`src/rtl/lii_pkg.sv`:
```
`default_nettype none
// ============================================================================
// Module      : lii_pkg
// Description : Shared LII types, widths and the round-robin pick helper.
// Revision    : 1.0 - initial release
// ============================================================================
package lii_pkg;

    localparam int LII_ID_W    = 8;
    localparam int BURST_CNT_W = 8;
    localparam int MAX_REQ     = 8;
    localparam int REQ_IDX_W   = 3;

    typedef logic [LII_ID_W-1:0] lii_id_t;

    typedef struct packed {
        logic                 found;
        logic [REQ_IDX_W-1:0] idx;
        logic [MAX_REQ-1:0]   onehot;
    } rr_pick_t;

    // First set request at or after ptr, wrapping modulo n (n <= MAX_REQ).
    function automatic rr_pick_t rr_pick(input logic [MAX_REQ-1:0]   req,
                                         input logic [REQ_IDX_W-1:0] ptr,
                                         input int                   n);
        rr_pick_t             r;
        int                   j;
        logic [REQ_IDX_W-1:0] sel;
        r = '0;
        for (int k = 0; k < MAX_REQ; k++) begin
            if (!r.found && (k < n)) begin
                j = int'(ptr) + k;
                if (j >= n) begin
                    j = j - n;
                end
                sel = REQ_IDX_W'(j);
                if (req[sel]) begin
                    r.found       = 1'b1;
                    r.idx         = sel;
                    r.onehot[sel] = 1'b1;
                end
            end
        end
        return r;
    endfunction

endpackage
`default_nettype wire

```
`src/rtl/lii_out_rr_arbiter_if.sv`:
```
`default_nettype none
// ============================================================================
// Module      : lii_out_rr_arbiter_if
// Description : Requester streams plus the shared LII p0 output channel.
// Revision    : 1.0 - initial release
// ============================================================================
interface lii_out_rr_arbiter_if
    import lii_pkg::*;
#(
    parameter int N  = 4,
    parameter int PW = 64
);
    logic [N*PW-1:0]       s_tdata;
    logic [N-1:0]          s_tvalid;
    logic [N-1:0]          s_tready;
    logic [N*LII_ID_W-1:0] s_dst;
    logic [PW-1:0]         lii_out_p0_tdata;
    logic                  lii_out_p0_tvalid;
    logic                  lii_out_p0_tready;
    lii_id_t               lii_out_p0_src;
    lii_id_t               lii_out_p0_dst;
    logic [N-1:0]          grant;

    // Environment side: kernels and the downstream phy.
    modport master (
        output s_tdata, s_tvalid, s_dst, lii_out_p0_tready,
        input  s_tready, lii_out_p0_tdata, lii_out_p0_tvalid,
        input  lii_out_p0_src, lii_out_p0_dst, grant
    );

    // Arbiter side.
    modport slave (
        input  s_tdata, s_tvalid, s_dst, lii_out_p0_tready,
        output s_tready, lii_out_p0_tdata, lii_out_p0_tvalid,
        output lii_out_p0_src, lii_out_p0_dst, grant
    );
endinterface
`default_nettype wire

```
`src/rtl/lii_reg_slice.sv`:
```
`default_nettype none
// ============================================================================
// Module      : lii_reg_slice
// Description : One-stage valid/ready register slice; holds data under
//               backpressure and accepts a new beat whenever the slot drains.
// Revision    : 1.0 - initial release
// ============================================================================
module lii_reg_slice #(
    parameter int W = 72
) (
    input  wire logic         clk,
    input  wire logic         rst_n,
    input  wire logic         i_valid,
    output logic              o_ready,
    input  wire logic [W-1:0] i_data,
    output logic              o_valid,
    output logic [W-1:0]      o_data,
    input  wire logic         i_ready
);
    logic         r_valid;
    logic [W-1:0] r_data;

    assign o_ready = !r_valid || i_ready;
    assign o_valid = r_valid;
    assign o_data  = r_data;

    // Load on accept, drain on downstream ready, otherwise hold.
    always_ff @(posedge clk or negedge rst_n) begin
        if (!rst_n) begin
            r_valid <= 1'b0;
            r_data  <= '0;
        end else if (i_valid && o_ready) begin
            r_valid <= 1'b1;
            r_data  <= i_data;
        end else if (i_ready) begin
            r_valid <= 1'b0;
        end
    end
endmodule
`default_nettype wire

```
`src/rtl/lii_out_rr_arbiter.sv`:
```
`default_nettype none
// ============================================================================
// Module      : lii_out_rr_arbiter
// Description : Round-robin arbiter sharing LII output p0 among N streams,
//               with a per-grant burst limit and a registered output slice.
// Revision    : 1.0 - initial release
// ============================================================================
module lii_out_rr_arbiter
    import lii_pkg::*;
#(
    parameter int      N      = 4,
    parameter int      PW     = 64,
    parameter int      BURST  = 16,
    parameter lii_id_t SRC_ID = 8'h00
) (
    input  wire logic             aclk,
    input  wire logic             arstn,
    lii_out_rr_arbiter_if.slave   bus
);
    typedef enum logic [0:0] {
        ST_IDLE  = 1'b0,
        ST_GRANT = 1'b1
    } state_t;

    localparam logic [BURST_CNT_W-1:0] c_burst_last = BURST_CNT_W'(BURST - 1);
    localparam logic [REQ_IDX_W-1:0]   c_last_idx   = REQ_IDX_W'(N - 1);

    state_t                  r_state,     w_state_nxt;
    logic [N-1:0]            r_grant,     w_grant_nxt;
    logic [REQ_IDX_W-1:0]    r_gidx,      w_gidx_nxt;
    logic [REQ_IDX_W-1:0]    r_rr_ptr,    w_rr_ptr_nxt;
    logic [BURST_CNT_W-1:0]  r_burst_cnt, w_burst_nxt;

    rr_pick_t                w_pick;
    logic                    w_pick_unused;
    logic                    w_gvalid;
    logic                    w_slot_free;
    logic                    w_accept;
    logic [PW-1:0]           w_sel_data;
    lii_id_t                 w_sel_dst;
    logic                    w_out_valid;
    logic [PW-1:0]           w_out_data;
    lii_id_t                 w_out_dst;

    assign w_pick        = rr_pick(MAX_REQ'(bus.s_tvalid), r_rr_ptr, N);
    assign w_pick_unused = ^w_pick.onehot;
    assign w_gvalid      = |(bus.s_tvalid & r_grant);
    assign w_accept      = (r_state == ST_GRANT) && w_gvalid && w_slot_free;

    // Route the granted stream's data and destination to the output slice.
    always_comb begin
        w_sel_data = '0;
        w_sel_dst  = '0;
        for (int i = 0; i < N; i++) begin
            if (r_grant[i]) begin
                w_sel_data = bus.s_tdata[i*PW +: PW];
                w_sel_dst  = bus.s_dst[i*LII_ID_W +: LII_ID_W];
            end
        end
    end

    // Next-state: pick a winner in IDLE, count beats and release in GRANT.
    always_comb begin
        w_state_nxt  = r_state;
        w_grant_nxt  = r_grant;
        w_gidx_nxt   = r_gidx;
        w_rr_ptr_nxt = r_rr_ptr;
        w_burst_nxt  = r_burst_cnt;
        case (r_state)
            ST_IDLE: begin
                if (w_pick.found) begin
                    w_state_nxt = ST_GRANT;
                    w_grant_nxt = w_pick.onehot[N-1:0];
                    w_gidx_nxt  = w_pick.idx;
                    w_burst_nxt = '0;
                end
            end
            ST_GRANT: begin
                if (w_accept) begin
                    w_burst_nxt = r_burst_cnt + 8'd1;
                end
                // Budget spent or requester gone; a blocked slot never releases.
                if ((w_accept && (r_burst_cnt == c_burst_last)) || !w_gvalid) begin
                    w_state_nxt  = ST_IDLE;
                    w_grant_nxt  = '0;
                    w_burst_nxt  = '0;
                    w_rr_ptr_nxt = (r_gidx == c_last_idx) ? '0 : r_gidx + 3'd1;
                end
            end
            default: begin
                w_state_nxt = ST_IDLE;
                w_grant_nxt = '0;
            end
        endcase
    end

    // Arbitration state registers.
    always_ff @(posedge aclk or negedge arstn) begin
        if (!arstn) begin
            r_state     <= ST_IDLE;
            r_grant     <= '0;
            r_gidx      <= '0;
            r_rr_ptr    <= '0;
            r_burst_cnt <= '0;
        end else begin
            r_state     <= w_state_nxt;
            r_grant     <= w_grant_nxt;
            r_gidx      <= w_gidx_nxt;
            r_rr_ptr    <= w_rr_ptr_nxt;
            r_burst_cnt <= w_burst_nxt;
        end
    end

    lii_reg_slice #(
        .W (PW + LII_ID_W)
    ) u_slice (
        .clk     (aclk),
        .rst_n   (arstn),
        .i_valid (w_accept),
        .o_ready (w_slot_free),
        .i_data  ({w_sel_dst, w_sel_data}),
        .o_valid (w_out_valid),
        .o_data  ({w_out_dst, w_out_data}),
        .i_ready (bus.lii_out_p0_tready)
    );

    assign bus.s_tready          = ((r_state == ST_GRANT) && w_slot_free) ? r_grant : '0;
    assign bus.grant             = r_grant;
    assign bus.lii_out_p0_tvalid = w_out_valid;
    assign bus.lii_out_p0_tdata  = w_out_data;
    assign bus.lii_out_p0_dst    = w_out_dst;
    assign bus.lii_out_p0_src    = w_out_valid ? SRC_ID : '0;
endmodule
`default_nettype wire

```
`src/flat_wrapper.sv`:
```
// flat-port wrapper written by rule: the top's interface ports become plain ports
module lii_out_rr_arbiter_flat import lii_pkg::*;
#(
    parameter int      N      = 4,
    parameter int      PW     = 64,
    parameter int      BURST  = 16,
    parameter lii_id_t SRC_ID = 8'h00
)
  (aclk, arstn, bus_s_tdata, bus_s_tvalid, bus_s_dst, bus_lii_out_p0_tready, bus_s_tready, bus_lii_out_p0_tdata, bus_lii_out_p0_tvalid, bus_lii_out_p0_src, bus_lii_out_p0_dst, bus_grant);
  lii_out_rr_arbiter_if #(.N(N), .PW(PW)) bus_i ();
  input  wire logic aclk;
  input  wire logic arstn;
  input wire logic [$bits(bus_i.s_tdata)-1:0] bus_s_tdata;
  input wire logic [$bits(bus_i.s_tvalid)-1:0] bus_s_tvalid;
  input wire logic [$bits(bus_i.s_dst)-1:0] bus_s_dst;
  input wire logic [$bits(bus_i.lii_out_p0_tready)-1:0] bus_lii_out_p0_tready;
  output wire logic [$bits(bus_i.s_tready)-1:0] bus_s_tready;
  output wire logic [$bits(bus_i.lii_out_p0_tdata)-1:0] bus_lii_out_p0_tdata;
  output wire logic [$bits(bus_i.lii_out_p0_tvalid)-1:0] bus_lii_out_p0_tvalid;
  output wire logic [$bits(bus_i.lii_out_p0_src)-1:0] bus_lii_out_p0_src;
  output wire logic [$bits(bus_i.lii_out_p0_dst)-1:0] bus_lii_out_p0_dst;
  output wire logic [$bits(bus_i.grant)-1:0] bus_grant;
  assign bus_i.s_tdata = bus_s_tdata;
  assign bus_i.s_tvalid = bus_s_tvalid;
  assign bus_i.s_dst = bus_s_dst;
  assign bus_i.lii_out_p0_tready = bus_lii_out_p0_tready;
  assign bus_s_tready = bus_i.s_tready;
  assign bus_lii_out_p0_tdata = bus_i.lii_out_p0_tdata;
  assign bus_lii_out_p0_tvalid = bus_i.lii_out_p0_tvalid;
  assign bus_lii_out_p0_src = bus_i.lii_out_p0_src;
  assign bus_lii_out_p0_dst = bus_i.lii_out_p0_dst;
  assign bus_grant = bus_i.grant;
  lii_out_rr_arbiter #(.N(N), .PW(PW), .BURST(BURST), .SRC_ID(SRC_ID)) u_core (.aclk(aclk), .arstn(arstn), .bus(bus_i));
endmodule
```
`config.mk`:
```
export PLATFORM = asap7
export DESIGN_NAME = lii_out_rr_arbiter_flat
export DESIGN_NICKNAME = d
export VERILOG_FILES = /design/src/rtl/lii_pkg.sv /design/src/rtl/lii_out_rr_arbiter_if.sv /design/src/rtl/lii_reg_slice.sv /design/src/rtl/lii_out_rr_arbiter.sv /design/src/flat_wrapper.sv
export SDC_FILE = /design/constraint.sdc
export NUM_CORES = 1
export LEC_CHECK = 0
export ABC_CLOCK_PERIOD_IN_PS = 210
export BUFFER_PORTS_ARGS = -buffer_cell BUFx2_ASAP7_75t_R
export CORE_MARGIN = 1.2
export CORE_UTILIZATION = 47
export CORNER = BC
export DETAILED_ROUTE_END_ITERATION = 8
export PLACE_DENSITY = 0.85
export SKIP_LAST_GASP = 1
export SLEW_MARGIN = 5
export SYNTH_ARGS = -nofsm -noshare
export SYNTH_HDL_FRONTEND = slang
export SYNTH_SLANG_ARGS = --single-unit
```
`constraint.sdc`:
```
# times in ps, capacitances in fF
create_clock -name aclk -period 210 [get_ports aclk]
set_input_delay 52.5 -clock aclk [delete_from_list [all_inputs] [get_ports aclk]]
set_output_delay 52.5 -clock aclk [all_outputs]
set_load 1 [all_outputs]
```
### Word-level counts from Yosys, hierarchy flattened

Cells that the tools add are included.

* memories: 0
* ROM bits: 0
* logic and storage cells: 109
* input port bits: 295
* output and inout port bits: 89
* latch bits: 0
* register bits: 92
* memory bits (writable): 0

* shift-type cells: 0
* reduce and logical (&&, ||, !) cells: 19
* bitwise gates (word level): 5
* equality and inequality tests: 5
* order comparisons: 12
* divide/modulo/power cells: 0
* add/sub/neg operators: 9
* multiply operators: 0
* multiplexer cells: 52

Operators by type and width (count)
* $mux 64: 4
* $mux 12: 7
* $mux 8: 7
* $mux 3: 8
* $or 8x8->8: 3
* $lt 3x4->1 const B: 4
* $pmux 8 s2: 1
* $bmux 1 s3: 4
* $demux 1 s3: 4
* $ge 3x1->1 const B: 4
* $ge 4x3->1 const B: 3
* $mux 1: 12
* $mux 4: 3
* $sub 3x3->3 const B: 4
* $logic_and 1x1->1: 9
* $add 3x2->4 const B: 2
* $add 8x1->8 const B: 1
* $eq 8x4->1 const B: 1
* $pmux 4 s2: 1
* $reduce_and 2->1: 4
* $add 3x1->4 const B: 1
* $and 4x4->4: 1
* $reduce_or 4->1: 1
* $add 3x1->3 const B: 1
* 10 further kinds: 12

### Longest topological paths before layout

Gate-level depths: netlist of the first run.

* depth after elaboration: 33
* depth in mapped cells: 8
* gate-level depth less buffers: 5

### By module

From an unflattened synthesis of the first run, not the netlist that was laid out.

* cells, all modules: 734
* area, all modules: 96.388 µm²

By module, submodules not included
* lii_reg_slice: area an instance 50.155 µm², cells each 326, sequential area each 27.673 µm², instances 1
* lii_out_rr_arbiter: area an instance 46.233 µm², cells each 408, sequential area each 6.444 µm², instances 1

### Least setup slack after synthesis of the first run

No wires, ideal clock.

* kind: register to register
* start point: register u_core.r_burst_cnt[0]
* end point: register u_core.r_burst_cnt[7]
* path buffers: 0
* clock period less this slack: 200.3 ps
* slack: 9.7 ps
* setup time: 14.8 ps
* arrival time: 185.4 ps
* data required time: 195.2 ps
* cell stages (with the launch flop): 6
* cell sequence: DFFASRHQNx1 OR4x1 OR3x1 OR4x1 XOR2x2 AND3x1

* cells in the longest elaborated chain, start to end: 5
* elaborated cells between the ends (all ways): 9
* classes of those cells: add/sub: 1; eq/ne: 2; mux: 3; reduce/logical: 3

RTL lines
* start: declaration: RTL line lii_out_rr_arbiter.sv:32 `logic [BURST_CNT_W-1:0] r_burst_cnt, w_burst_nxt;`
* start signal: assignment: RTL line lii_out_rr_arbiter.sv:110 `r_burst_cnt <= w_burst_nxt;`
* parallel branches: the longest is 5 deep, another holds $add 8x1->8

Several ways; the timed one is not identified. The select of a mux whose other input is x is not followed.
A chain may end at the register's enable or synchronous reset.

### Worst setup path after layout of the first run

* start point: register u_core.u_slice.r_valid, in the netlist u_core.u_slice.o_valid
* end point: output port bus_s_tready[2]

* cells in the longest elaborated chain, start to end: 4

RTL lines
* start: declaration: RTL line lii_reg_slice.sv:20 `logic r_valid;`
* start signal: assignment: RTL line lii_reg_slice.sv:30 `r_valid <= 1'b0;`
* start signal: assignment: RTL line lii_reg_slice.sv:33 `r_valid <= 1'b1;`
* start signal: assignment: RTL line lii_reg_slice.sv:36 `r_valid <= 1'b0;`
* $logic_not 1->1: RTL line lii_reg_slice.sv:23 `assign o_ready = !r_valid || i_ready;`
* $logic_or 1x1->1: RTL line lii_reg_slice.sv:23
* $logic_and 1x1->1: RTL line lii_out_rr_arbiter.sv:127 `assign bus.s_tready = ((r_state == ST_GRANT) && w_slot_free) ? r_grant : '0;`
* $mux 4: RTL line lii_out_rr_arbiter.sv:127
* end: declaration: RTL line flat_wrapper.sv:17 `output wire logic [$bits(bus_i.s_tready)-1:0] bus_s_tready;`

No other way between the ends.

==> results of run 1 <==
==> worst paths after layout <==
| check | start | to | slack [ps] | cells after the start |
|---|---|---|---|---|
| setup / recovery | u_core.u_slice.o_valid | bus_s_tready[2] | -17 | 5 |
| hold / removal | arstn | u_core.u_slice.o_data[64] | 7 | 1 |
| setup reg to reg | u_core.bus.grant[3] | u_core.u_slice.o_data[23] | -17 | 8 |
| hold reg to reg | u_core.r_gidx[1] | u_core.r_gidx[1] | 41 | 1 |
| max in group asynchronous | arstn | u_core.u_slice.o_data[8] | 140 | 2 |
| min in group aclk | bus_s_tdata[222] | u_core.u_slice.o_data[30] | 28 | 3 |
==> worst reg2reg max path, stage delays in order (launching register included) <==
cell	delay (ps)
DFFASRHQNx1	51
INVx2	16
BUFx3	18
AOI22x1	11
BUFx3	17
AOI21x1	23
BUFx3	21
BUFx6f	16
OA21x2	40
==> sequential cells by signal (all words and copies together) (netlist names) <==
register,count
u_core.r_burst_cnt,8
u_core.r_gidx,2
u_core.r_state,1
u_core.bus.grant,4
u_core.u_slice.o_data,72
u_core.r_rr_ptr,2
u_core.u_slice.o_valid,1
==> cell type report <==
| type | count | area (um2) |
|---|---|---|
| clock inverters | 5 | 0.452 |
| repair buffers | 423 | 34.6 |
| clock buffers | 11 | 1.22 |
| fillers | 964 | 58.6 |
| multi-input cells | 369 | 44.5 |
| inverters | 83 | 3.72 |
| tie cells | 98 | 4.29 |
| flip-flops and latches | 90 | 34.1 |
| well taps | 100 | 2.92 |
==> report_power, final <==
group	internal [uW]	leakage [uW]	switching [uW]	total, uW
Sequential	1140	0.0106	137	1270
Clock	157	0.00130	244	402
Combinational	2200	0.0513	1710	3910
Total	3490	0.0632	2090	5580
==> cell usage after synthesis <==
cell type | number | share of area
OA21x2 | 147 | 0.17
AO221x1 | 146 | 0.24
DFFASRHQNx1 | 90 | 0.39
INVx1 | 82 | 0.041
BUFx2 | 66 | 0.054
AO21x1 | 12 | 0.012
BUFx6f | 9 | 0.015
AND2x2 | 6 | 0.0059
AND4x1 | 6 | 0.0069
AOI21x1 | 6 | 0.0079
NOR2x1 | 6 | 0.0059
AO32x1 | 5 | 0.0066
OR2x2 | 5 | 0.0049
NAND2x1 | 4 | 0.0040
OAI21x1 | 4 | 0.0053
OR3x1 | 4 | 0.0040
AND3x1 | 3 | 0.0030
AOI22x1 | 3 | 0.0049
BUFx3 | 3 | 0.0030
OR4x1 | 3 | 0.0035
XOR2x2 | 3 | 0.0054
AO22x1 | 2 | 0.0030
INVx2 | 1 | 0.00066
NAND2x2 | 1 | 0.0016
NOR2x2 | 1 | 0.0016
NOR3x1 | 1 | 0.0018
TIEHIx1 | 1 | 0.00049
TIELOx1 | 1 | 0.00049
XNOR2x2 | 1 | 0.0018
==> repair_timing <==
action	in CTS	in global routing
pin swaps	1	2
gates resized for setup	24	11
setup buffers	8	7
gates cloned	2	3
endpoints found under the setup margin	7	28
==> logic make-up after synthesis <==
group	synth area share
flip-flops	0.386
AO/OA/AOI/OAI	0.450
other	0.000989
AND/OR/NAND/NOR	0.0432
buffers and inverters	0.113
XOR/XNOR	0.00725
==> stage by stage <==
stage / utilization / hold WS (ps) / cell area, um2
final: 0.682 / 7.35 / 126
after global routing: 0.682 / 6.24 / 126
after CTS: 0.675 / 7.96 / 124
after detailed placement: 0.653 / 40.5 / 120
after global placement: 0.653 / 39.4 / 120
after floorplan: - / 35.6 / 92.7
==> routing by layer <==
| layer | up-vias | wire length, um | GRT usage |
|---|---|---|---|
| M2 | 4733 | 895 | 0.283 |
| M6 | 0 | 0 | 0 |
| M5 | 2 | 394 | 0.104 |
| M1 | 3170 | - | - |
| M7 | - | 0 | 0 |
| M4 | 315 | 494 | 0.0520 |
| M3 | 1056 | 1420 | 0.257 |
==> impl_metrics.yaml, run 1 <==
routing:
  viasPerCell: 7.87
  drt-initial-drc-count: 404
  detail-route-antenna-nets: 0
  vias: 9276
  avgRoutedWirePerCell_um: 2.72
  routed_wl_um: 3200
  dr.pass1.iters: 5
  drcViolationCount: 0
timing:
  rsz0062_at_grt: "true"
  maxSlewViolCount: 0
  tns_ps: -426
  fin_skew_ps: 4.49
  slew_headroom: 0.667
  max_clock_freq_mhz: 4400
  worst_slack_ps: -17.2
  max_slew.worst_pin.slew_ps: 106
  period_minus_slack_ps: 227
  setup_violations: 50
  min_period_over_period: 1.08
  hold_viol_final: 0
floorplanning:
  die_x_um: 16.1
  start_util: 0.480
  die_y_um: 16.1
  core-area_um2: 184
  die-area_um2: 260
  ios: 384
  num_rows: 50
placed_design:
  dp_hpwl_um: 2350
  place_congestion: 0.602
  dp_slack_ps: 7.09
  numPortBuffers: 375
  dp_cells: 1144
cts:
  cts_made_buffers: 9
  cts_root_buffer: "BUFx4"
  cts_buffer_depth: 2
  clkTransAtPathRegs_ps: 23
  hold_buffers: 0
  h-tree-depth: 3
  cts_tree: "done"
  clk_latency_ps: 50
  cts_sinks: 90
synth:
  yosysSeqAreaShare: 0.386
  ys_ff_latch: 90
  yosysUniqueCellTypes: 29
  syn_area_per_cell_um2: 0.142
  syn_area_um2: 88.5
  ys_warn_count: 1
  syn_inst: 622
finish:
  final_cells: 1179
  layout_common_cells: "BUFx2, OA21x2, AO221x1"
  drive_above_1_share: 0.565
  syn_to_final_growth_pct: 42.2
  diodes: 0
  finalNetCount: 1369
  final_common_cell: "BUFx2"
setup_path:
  worstSetupPathType: "flip-flop to primary output"
  cp-end-kind: "primary output"
  worstPathRequired_ps: 158
  cp_slowest_stage_delay_ps: 52
  crit_chain: "NOR2x2, OR2x6, BUFx12f, NOR2x1, BUFx3"
  crit_buf_inv: 2
  crit_arrival_ps: 175
  critPathSlowestCell: "DFFASRHQNx1"
  crit_fanout: 4
  crit_family: "flip-flops"
  startpoint_type: "flip-flop"
global_routing:
  grt_pass1_wl_um: 4590
  gr-total-overflow: 0
  grtUsageTotal: 0.140
  first_global_vias: 8420
  grt_max_degree: 74
worst_hold_path:
  hp-class: "input port to async pin"
run_status:
  run_status: "finished, violations left"
  violations: "negative setup slack"
power_and_ir_drop:
  p_leak_uw: 0.0632
  powerDensity_nw_per_um2: 44400
  peakVddDrop_mv: 13.2
  p_total_uw: 5580
run:
  maxCapViolations: 0
Power figures use the tool's default switching activity.
==> run 2, diff against run 1 <==
Settings changed: PLACE_DENSITY 0.85 to 0.92, TNS_END_PERCENT from default to 30.
==> impl_metrics.yaml, run 2 (synthesis results as in run 1) <==
run_status:
  run_status: "finished, violations left"
  violations: "negative setup slack"
global_routing:
  grt_max_degree: 74
  gr-total-overflow: 0
  first_global_vias: 8644
  grt_pass1_wl_um: 4610
  grtUsageTotal: 0.140
power_and_ir_drop:
  p_leak_uw: 0.0618
  powerDensity_nw_per_um2: 44000
  peakVddDrop_mv: 13.3
  p_sw_uw: 2060
  switching_share: 0.373
  power_frac_comb: 0.694
  seqPwrFrac: 0.230
  clock_power_share: 0.077
  intPower_uw: 3460
finish:
  largest_reg_flops: 72
  final_common_cell: "BUFx2"
  seq_area_um2: 34.1
  fillers: 980
  final_core_util: 0.679
  layout_common_cells: "BUFx2, OA21x2, AO221x1"
  syn_to_final_growth_pct: 41.5
  finalNetCount: 1377
  drive_above_1_share: 0.566
  diodes: 0
  multiInputGateArea_um2: 44.3
timing:
  setup_violations: 57
  min_period_over_period: 1.09
  hold_viol_final: 0
  rsz0062_at_grt: "true"
  period_minus_slack_ps: 228
  max_slew.worst_pin.slew_ps: 125
  maxSlewViolCount: 0
  slew_headroom: 0.610
  worst_slack_ps: -17.9
  tns_ps: -346
  max_clock_freq_mhz: 4390
  fin_skew_ps: 4.34
setup_path:
  crit_arrival_ps: 175
  rrSetupSlack_ps: -10
  crit_buf_inv: 2
  startpoint_type: "flip-flop"
  critPathSlowestCell: "DFFASRHQNx1"
  cp_slowest_stage_delay_ps: 52
  worstSetupPathType: "flip-flop to primary output"
  cp-end-kind: "primary output"
  crit_family: "flip-flops"
  crit_chain: "NOR2x2, OR2x2, BUFx6f, NOR2x1, BUFx2"
  crit_fanout: 5
  worstPathRequired_ps: 158
routing:
  routed-wl-m3_um: 1400
  route.m4.wl_um: 553
  routed_wl_um: 3190
  detail-route-antenna-nets: 0
  wl_m2_um: 834
  drt-initial-drc-count: 407
  viasPerCell: 7.80
  dr.pass1.iters: 5
  avgRoutedWirePerCell_um: 2.69
  drcViolationCount: 0
  vias: 9249
cts:
  cts_tree: "done"
  clk_latency_ps: 49
  h-tree-depth: 3
  cts_root_buffer: "BUFx4"
  cts_sinks: 90
  hold_buffers: 0
  clkTransAtPathRegs_ps: 22
  cts_buffer_depth: 2
  cts_made_buffers: 9
placed_design:
  dp_hpwl_um: 2440
  numPortBuffers: 375
  place_congestion: 0.613
floorplanning:
  core-area_um2: 184
  die-area_um2: 260
  num_rows: 50
  die_y_um: 16.1
  die_x_um: 16.1
  ios: 384
  start_util: 0.480
worst_hold_path:
  hp-class: "input port to async pin"
run:
  maxCapViolations: 0
-- run 2: cell count changes in the layout (fill, tap and decap cells not counted), moves of 2 or more --
cell / previous run / this run
BUFx4: 10 / 12
INVx4: 3 / 1
BUFx2: 370 / 373
INVx5: 2 / 0
BUFx3: 30 / 38
BUFx16f: 3 / 0
-- run 2: final cells by class --
class / instances / share of cell area
Inverter: 83 / 0.0297
Tap cell: 100 / 0.0233
Clock inverter: 1 / 0.000582
Sequential cell: 90 / 0.272
Tie cell: 98 / 0.0342
Clock buffer: 14 / 0.0140
Multi-Input combinational cell: 369 / 0.354
Timing Repair Buffer: 431 / 0.272
-- run 2: power by group through the flow --
stage	Clock, uW	Sequential (uW)	Combinational (uW)
floorplan	0	1260	2880
global placement	0	1280	3540
detailed placement	0	1290	3590
CTS	421	1270	3630
global route	440	1280	3960
finish	422	1270	3830
-- run 2: layer usage --
metal,GRT usage,vias up,share of wire
M7,0,-,0
M5,0.103,0,0.13
M4,0.0517,341,0.17
M1,-,3185,-
M3,0.259,1177,0.44
M6,0,0,0
M2,0.282,4546,0.26
-- run 2: final timing paths --
check                      cells past startpoint                   endpoint                    from
min in group aclk                              2        u_core.bus.grant[2]         bus_s_tvalid[2]
min reg2reg                                    1           u_core.r_gidx[1]        u_core.r_gidx[1]
max in group asynchronous                      2   u_core.u_slice.o_data[4]                   arstn
max                                            5            bus_s_tready[2]  u_core.u_slice.o_valid
max reg2reg                                    8  u_core.u_slice.o_data[28]  u_core.u_slice.o_valid
min                                            1  u_core.u_slice.o_data[60]                   arstn
-- run 2: stage by stage --
stage / std cells / total power (uW) / hold slack, ps / setup slack, ps / instance area (um2)
6_report: 1186 / 5520 / 11.1 / -17.9 / 125
4_1_cts: 1167 / 5330 / 13.9 / -12.9 / 123
2_1_floorplan: 718 / 4140 / 35.6 / 9.74 / 92.7
3_3_place_gp: 1148 / 4830 / 39.3 / 11.0 / 121
5_1_grt: 1186 / 5680 / 8.62 / -21.5 / 125
3_5_place_dp: 1148 / 4880 / 39.9 / 8.82 / 121
-- run 2: repair_timing --
item                       CTS  global route
setup endpoints to repair    7            53
setup buffers                4            14
gates resized for setup      8            16
pin swaps                    1             3
gates cloned                 0             5
